### config.mk
export PLATFORM = asap7
export DESIGN_NAME = jk_ff_bank
export DESIGN_NICKNAME = d
export VERILOG_FILES = /design/src/rtl/jk_pkg.sv /design/src/rtl/jk_cell.sv /design/src/rtl/jk_ff_bank.sv
export SDC_FILE = /design/constraint.sdc
export NUM_CORES = 1
export LEC_CHECK = 0
export ABC_CLOCK_PERIOD_IN_PS = 730
export BUFFER_PORTS_ARGS = -buffer_cell BUFx3_ASAP7_75t_R
export CAP_MARGIN = 40
export CORE_MARGIN = 0.75
export CORE_UTILIZATION = 35
export CORNER = TC
export CTS_CLUSTER_DIAMETER = 15
export DETAILED_ROUTE_END_ITERATION = 8
export GPL_ROUTABILITY_DRIVEN = 0
export PLACE_DENSITY = 0.51
export SLEW_MARGIN = 0
export SYNTH_ARGS = -nofsm -noshare
export SYNTH_HDL_FRONTEND = slang
export SYNTH_SLANG_ARGS = --single-unit
### constraint.sdc
# times in ps, capacitances in fF
create_clock -name clk -period 730 [get_ports clk]
set_input_delay 146 -clock clk [delete_from_list [all_inputs] [get_ports clk]]
set_output_delay 146 -clock clk [all_outputs]
set_load 0.5 [all_outputs]
### src/rtl/jk_pkg.sv
// Shared JK encodings and the per-bit next-state function used by the flop bank.
package jk_pkg;

   localparam logic [1:0] JK_HOLD = 2'b00;
   localparam logic [1:0] JK_CLR  = 2'b01;
   localparam logic [1:0] JK_SET  = 2'b10;
   localparam logic [1:0] JK_TGL  = 2'b11;

   function automatic logic jk_next(input logic cur, input logic [1:0] jk);
      logic nxt;
      case (jk)
         JK_CLR:  nxt = 1'b0;
         JK_SET:  nxt = 1'b1;
         JK_TGL:  nxt = ~cur;
         default: nxt = cur;
      endcase
      return nxt;
   endfunction

endpackage

### src/rtl/jk_cell.sv
// One JK channel: master flop, slave output, change pulse and saturating change counter.
module jk_cell
   import jk_pkg::*;
#(
   parameter int unsigned CNT_W     = 8,
   parameter int unsigned MS_MODE   = 1,
   parameter logic        RESET_VAL = 1'b0
) (
   input  logic             clk,
   input  logic             rst,
   input  logic             en,
   input  logic             load,
   input  logic             load_val,
   input  logic             j,
   input  logic             k,
   input  logic             cnt_clr,
   output logic             q,
   output logic             q_bar,
   output logic             changed,
   output logic [CNT_W-1:0] cnt,
   output logic             sat
);

   localparam logic [CNT_W-1:0] CNT_MAX = '1;

   logic             master_q, master_d;
   logic             changed_q, changed_d;
   logic [CNT_W-1:0] cnt_q, cnt_d;
   logic             sat_q, sat_d;
   logic             slave_q, slave_bar_q;

   always_comb begin
      master_d = master_q;
      if (load) begin
         master_d = load_val;
      end else if (en) begin
         master_d = jk_next(master_q, {j, k});
      end
      changed_d = (master_d != master_q);

      cnt_d = cnt_q;
      sat_d = sat_q;
      // Clear beats a same-edge change; counter sticks at max instead of wrapping.
      if (cnt_clr) begin
         cnt_d = '0;
         sat_d = 1'b0;
      end else if (changed_d && (cnt_q != CNT_MAX)) begin
         cnt_d = cnt_q + CNT_W'(1);
         sat_d = (cnt_q == (CNT_MAX - CNT_W'(1)));
      end
   end

   always_ff @(posedge clk or posedge rst) begin
      if (rst) begin
         master_q  <= RESET_VAL;
         changed_q <= 1'b0;
         cnt_q     <= '0;
         sat_q     <= 1'b0;
      end else begin
         master_q  <= master_d;
         changed_q <= changed_d;
         cnt_q     <= cnt_d;
         sat_q     <= sat_d;
      end
   end

   if (MS_MODE != 0) begin : g_ms
      // Slave presents the master half a cycle later on the falling edge.
      always_ff @(negedge clk or posedge rst) begin
         if (rst) begin
            slave_q     <= RESET_VAL;
            slave_bar_q <= ~RESET_VAL;
         end else begin
            slave_q     <= master_q;
            slave_bar_q <= ~master_q;
         end
      end
   end else begin : g_se
      always_ff @(posedge clk or posedge rst) begin
         if (rst) begin
            slave_q     <= RESET_VAL;
            slave_bar_q <= ~RESET_VAL;
         end else begin
            slave_q     <= master_d;
            slave_bar_q <= ~master_d;
         end
      end
   end

   assign q       = slave_q;
   assign q_bar   = slave_bar_q;
   assign changed = changed_q;
   assign cnt     = cnt_q;
   assign sat     = sat_q;

endmodule

### src/rtl/jk_ff_bank.sv
// WIDTH-channel JK flag bank with per-channel activity counters and counter readback mux.
module jk_ff_bank
   import jk_pkg::*;
#(
   parameter int unsigned       WIDTH     = 4,
   parameter int unsigned       CNT_W     = 8,
   parameter int unsigned       MS_MODE   = 1,
   parameter logic [WIDTH-1:0]  RESET_VAL = '0
) (
   input  logic                       clk,
   input  logic                       rst,
   input  logic                       en,
   input  logic                       load,
   input  logic [WIDTH-1:0]           load_val,
   input  logic [WIDTH-1:0]           j,
   input  logic [WIDTH-1:0]           k,
   input  logic                       cnt_clr,
   input  logic [$clog2(WIDTH):0]     cnt_sel,
   output logic [WIDTH-1:0]           q,
   output logic [WIDTH-1:0]           q_bar,
   output logic [WIDTH-1:0]           changed,
   output logic [CNT_W-1:0]           toggle_cnt,
   output logic [WIDTH-1:0]           cnt_sat
);

   localparam int unsigned SEL_W = $clog2(WIDTH) + 1;

   logic [CNT_W-1:0] cnt_arr [WIDTH];

   for (genvar i = 0; i < WIDTH; i++) begin : g_cell
      jk_cell #(
         .CNT_W     (CNT_W),
         .MS_MODE   (MS_MODE),
         .RESET_VAL (RESET_VAL[i])
      ) u_cell (
         .clk      (clk),
         .rst      (rst),
         .en       (en),
         .load     (load),
         .load_val (load_val[i]),
         .j        (j[i]),
         .k        (k[i]),
         .cnt_clr  (cnt_clr),
         .q        (q[i]),
         .q_bar    (q_bar[i]),
         .changed  (changed[i]),
         .cnt      (cnt_arr[i]),
         .sat      (cnt_sat[i])
      );
   end

   // Out-of-range selects read as zero.
   always_comb begin
      toggle_cnt = '0;
      for (int i = 0; i < int'(WIDTH); i++) begin
         if (cnt_sel == SEL_W'(i)) begin
            toggle_cnt = cnt_arr[i];
         end
      end
   end

endmodule

Word-level counts from Yosys, hierarchy flattened
Cells that the tools add are included.

Register bits after elaboration: 52. Input bits: 20. Output and inout port bits: 24. Logic and storage cells: 100.

Add/sub/neg operators: 4. Eq/ne operators: 27. Multiplexer cells: 32. Bitwise logic cells: 4. Reductions and logical operators: 9.

Operators with widths (count): 8-bit 2-to-1 mux (12); 8-bit by 1-bit adder with 8-bit output, second input constant (4); 8-bit equality test, second input constant (4); 8-bit inequality test, second input constant (4); 2-bit equality test, second input constant (8); 1-bit 2-to-1 mux (16); 1-bit case mux with 3 select lines (4); 2-bit by 1-bit equality test with 1-bit output, second input constant (4); 2-bit nonzero test (4); 3-bit by 2-bit equality test with 1-bit output, second input constant (2); 1-bit logical AND (4); 1-bit inequality test (4); 1-bit NOT (4); 3-bit by 1-bit equality test with 1-bit output, second input constant (1); 3-bit zero test (1).

Longest topological paths before layout
Depth in word-level cells: 8. Mapped depth: 6.

Modules after synthesis
Synthesis repeated with hierarchy kept, for this count alone.

Cell total of the unflattened synthesis: 358. Area, all modules: 47.662 sq um.

By module, submodules not included: jk_cell (instances 4, cells each 74, area an instance 10.410 sq um, sequential area each 4.928 sq um); jk_ff_bank (instances 1, cells each 62, area an instance 6.022 sq um, sequential area each 0.000 sq um).

==> flow_metrics.env <==
export IMPL_wl_per_cell_um=1.78
export IMPL_setup_viol=0
export IMPL_power_density_nw_per_um2=2970
export IMPL_area_growth_pct=16.4
export IMPL_slew_headroom_pct=46.8
export IMPL_place_ws_ps=139
export IMPL_postRouteAntennaNets=0
export IMPL_ctsHoldBuffers=0
export IMPL_cts_resized=0
export IMPL_wl_um=892
export IMPL_yosysTopAreaCell="DFFASRHQNx1"
export IMPL_cap_violations=0
export IMPL_cts_tree="built"
export IMPL_cts_buffers=5
export IMPL_synth_cell_types=34
export IMPL_cts_setup_buffers=0
export IMPL_clk_pin_slew_ps=29
export IMPL_syn_area_per_cell_um2=0.134
export IMPL_num_io_pins=44
export IMPL_drive_above_1_share_pct=25.5
export IMPL_dieArea_um2=166
export IMPL_grt_max_degree=41
export IMPL_fin_nets=438
export IMPL_hold_viol=0
export IMPL_end_kind="primary output"
export IMPL_grt_usage_pct=7.12
export IMPL_wl_m4_um=47
export IMPL_rows=41
export IMPL_die_w_um=12.9
export IMPL_synth_area_um2=45.4
export IMPL_viasPerCell=6.50
export IMPL_status="completed"
export IMPL_rsz0062_at_grt="no"
export IMPL_clock_latency_ps=71
export IMPL_root_buffer="BUFx4"
export IMPL_ys_seq_area_share_pct=43.4
export IMPL_p_leak_nw=34.9
export IMPL_synthCells=338
export IMPL_drc=0
export IMPL_core_area_um2=126
export IMPL_ir_worst_vdd_v=0.000948
export IMPL_crit_required_ps=584
export IMPL_clockBufferDepth=2
export IMPL_setup_tns_ps=0
export IMPL_synthFlopType="DFFASRHQNx1"
export IMPL_crit_path_max_fanout=1
export IMPL_cts_sinks=52
export IMPL_cts_htree_levels=2
export IMPL_drv_slew=0
export IMPL_hpwl_um=655
export IMPL_grt_pass1_wl_um=1500
export IMPL_cp_arrival_ps=523
export IMPL_drtIter0Drc=89
export IMPL_crit_type="flop to primary output"
export IMPL_worstHoldPathType="flop to flop"
export IMPL_start_util_pct=36.2
export IMPL_yosys_warnings=1
export IMPL_wl_m3_um=422
export IMPL_tightest_slew_ps=170
export IMPL_io_buffers=43
export IMPL_cp_start_kind="flop"
export IMPL_first_global_vias=3124
export IMPL_die_y_um=12.9
export IMPL_wl_m2_um=385
export IMPL_async_reset_ff_share_pct=100
export IMPL_vias=3257
export IMPL_grt_overflow=0
export IMPL_antenna_cells=0
export IMPL_fin_ws_ps=61.3
export IMPL_synth_top_area_share_pct=43.4
export IMPL_synth_area_leaders="DFFASRHQNx1 43%, NAND2x1 5.8%, OR3x1 5.4%"
export IMPL_first_pass_iters=4
export IMPL_skew_ps=14.1
export IMPL_synth_seq_cells=52
export IMPL_reg2reg_slack_ps=255
layer usage:
| layer | GRT usage [%] | part of all wire, % |
|---|---|---|
| M2 | 16.6 | 43 |
| M3 | 13.5 | 47 |
| M4 | 2.30 | 5.3 |
| M5 | 2.65 | 4.0 |
| M6 | 0 | 0 |
| M7 | 0 | 0 |
synthesized netlist by cell type, types with 2 or more instances:
library cell and n:
AO32x1 3, OR4x1 15, OR5x1 3, OA21x2 10, NAND2x1 30, XNOR2x2 2, AOI211x1 3, AO33x2 4
AOI221x1 2, AND3x1 10, OA31x2 2, INVx2 2, OR3x1 28, OA211x2 17, INVx1 50, BUFx2 26
DFFASRHQNx1 52, AOI21x1 8, AND2x2 6, OAI21x1 18, AO21x1 18, OR2x2 7, NOR2x1 11
critical path, stage by stage, from the launching register on:
cell and delay (ps):
DFFASRHQNx1 54, INVx1 11, BUFx3 16
final timing paths:
check,endpoint,start,cells past startpoint
min reg2reg,g_cell[2].u_cell.cnt[7]$_DFFE_PP0P_,g_cell[2].u_cell.cnt[7]$_DFFE_PP0P_,1
min in group asynchronous,g_cell[3].u_cell.master_q$_DFF_PP0_,rst,2
min,g_cell[2].u_cell.cnt[7]$_DFFE_PP0P_,g_cell[2].u_cell.cnt[7]$_DFFE_PP0P_,1
max reg2reg,g_cell[0].u_cell.q$_DFF_NP0_,g_cell[0].u_cell.master_q$_DFF_PP0_,1
max,q_bar[3],g_cell[3].u_cell.q_bar$_DFF_NP1_,2
max in group asynchronous,g_cell[0].u_cell.q_bar$_DFF_NP1_,rst,2
layout by cell type, fill, tap and decap left out, types with 2 or more instances in the layout:
cell	Yosys	routed
AND2x2	6	6
AND3x1	10	10
AO21x1	18	18
AO32x1	3	3
AO33x2	4	4
AOI211x1	3	3
AOI21x1	8	8
AOI221x1	2	2
BUFx3	1	44
BUFx4	0	5
BUFx4f	1	2
DFFASRHQNx1	52	52
INVx1	50	56
INVx2	2	3
NAND2x1	30	30
NOR2x1	11	11
OA211x2	17	17
OA21x2	10	10
OA31x2	2	2
OAI21x1	18	18
OR2x2	7	7
OR3x1	28	28
OR4x1	15	15
OR5x1	3	3
TIEHIx1	1	52
XNOR2x2	2	2
per-stage QoR:
step                area (um2)  hold slack [ps]  power (mW)  util [%]  std cells
global route              52.9             64.8       0.165      42.1        501
CTS                       52.9             62.2       0.159      42.1        501
finish                    52.9             62.4       0.157      42.1        501
detailed placement        51.7             63.0       0.108      41.2        486
floorplan                 47.7             59.3       0.100         -        389
global placement          51.7             62.7       0.108      41.2        486
state kept, by name (all words and copies together), names as in the netlist:
signal,flops
g_cell.u_cell.changed,4
g_cell.u_cell.cnt,32
g_cell.u_cell.q_bar,4
g_cell.u_cell.master_q,4
g_cell.u_cell.sat,4
g_cell.u_cell.q,4
report_power, final:
part	internal (mW)	total [mW]	switching, mW
registers	0.0609	0.0654	0.00451
clock network	0.0239	0.0543	0.0304
logic	0.0163	0.0374	0.0211
cell families after synthesis:
group | Yosys count | share of synthesized area, %
other | 1 | 0.0962
XOR/XNOR | 2 | 0.706
AO/OA/AOI/OAI | 89 | 23.1
buffers and inverters | 82 | 10.2
AND/OR/NAND/NOR | 112 | 22.5
flip-flops | 52 | 43.4
cell type report:
| cell class | instances | area [um2] |
|---|---|---|
| Tie cell | 52 | 2.27 |
| Timing Repair Buffer | 44 | 3.85 |
| Fill cell | 695 | 72.6 |
| Tap cell | 82 | 2.39 |
| Sequential cell | 52 | 19.7 |
| Multi-Input combinational cell | 203 | 21.0 |
| Clock buffer | 8 | 0.919 |
| Clock inverter | 8 | 0.350 |
| Inverter | 52 | 2.38 |
Power figures use the tool's default switching activity.
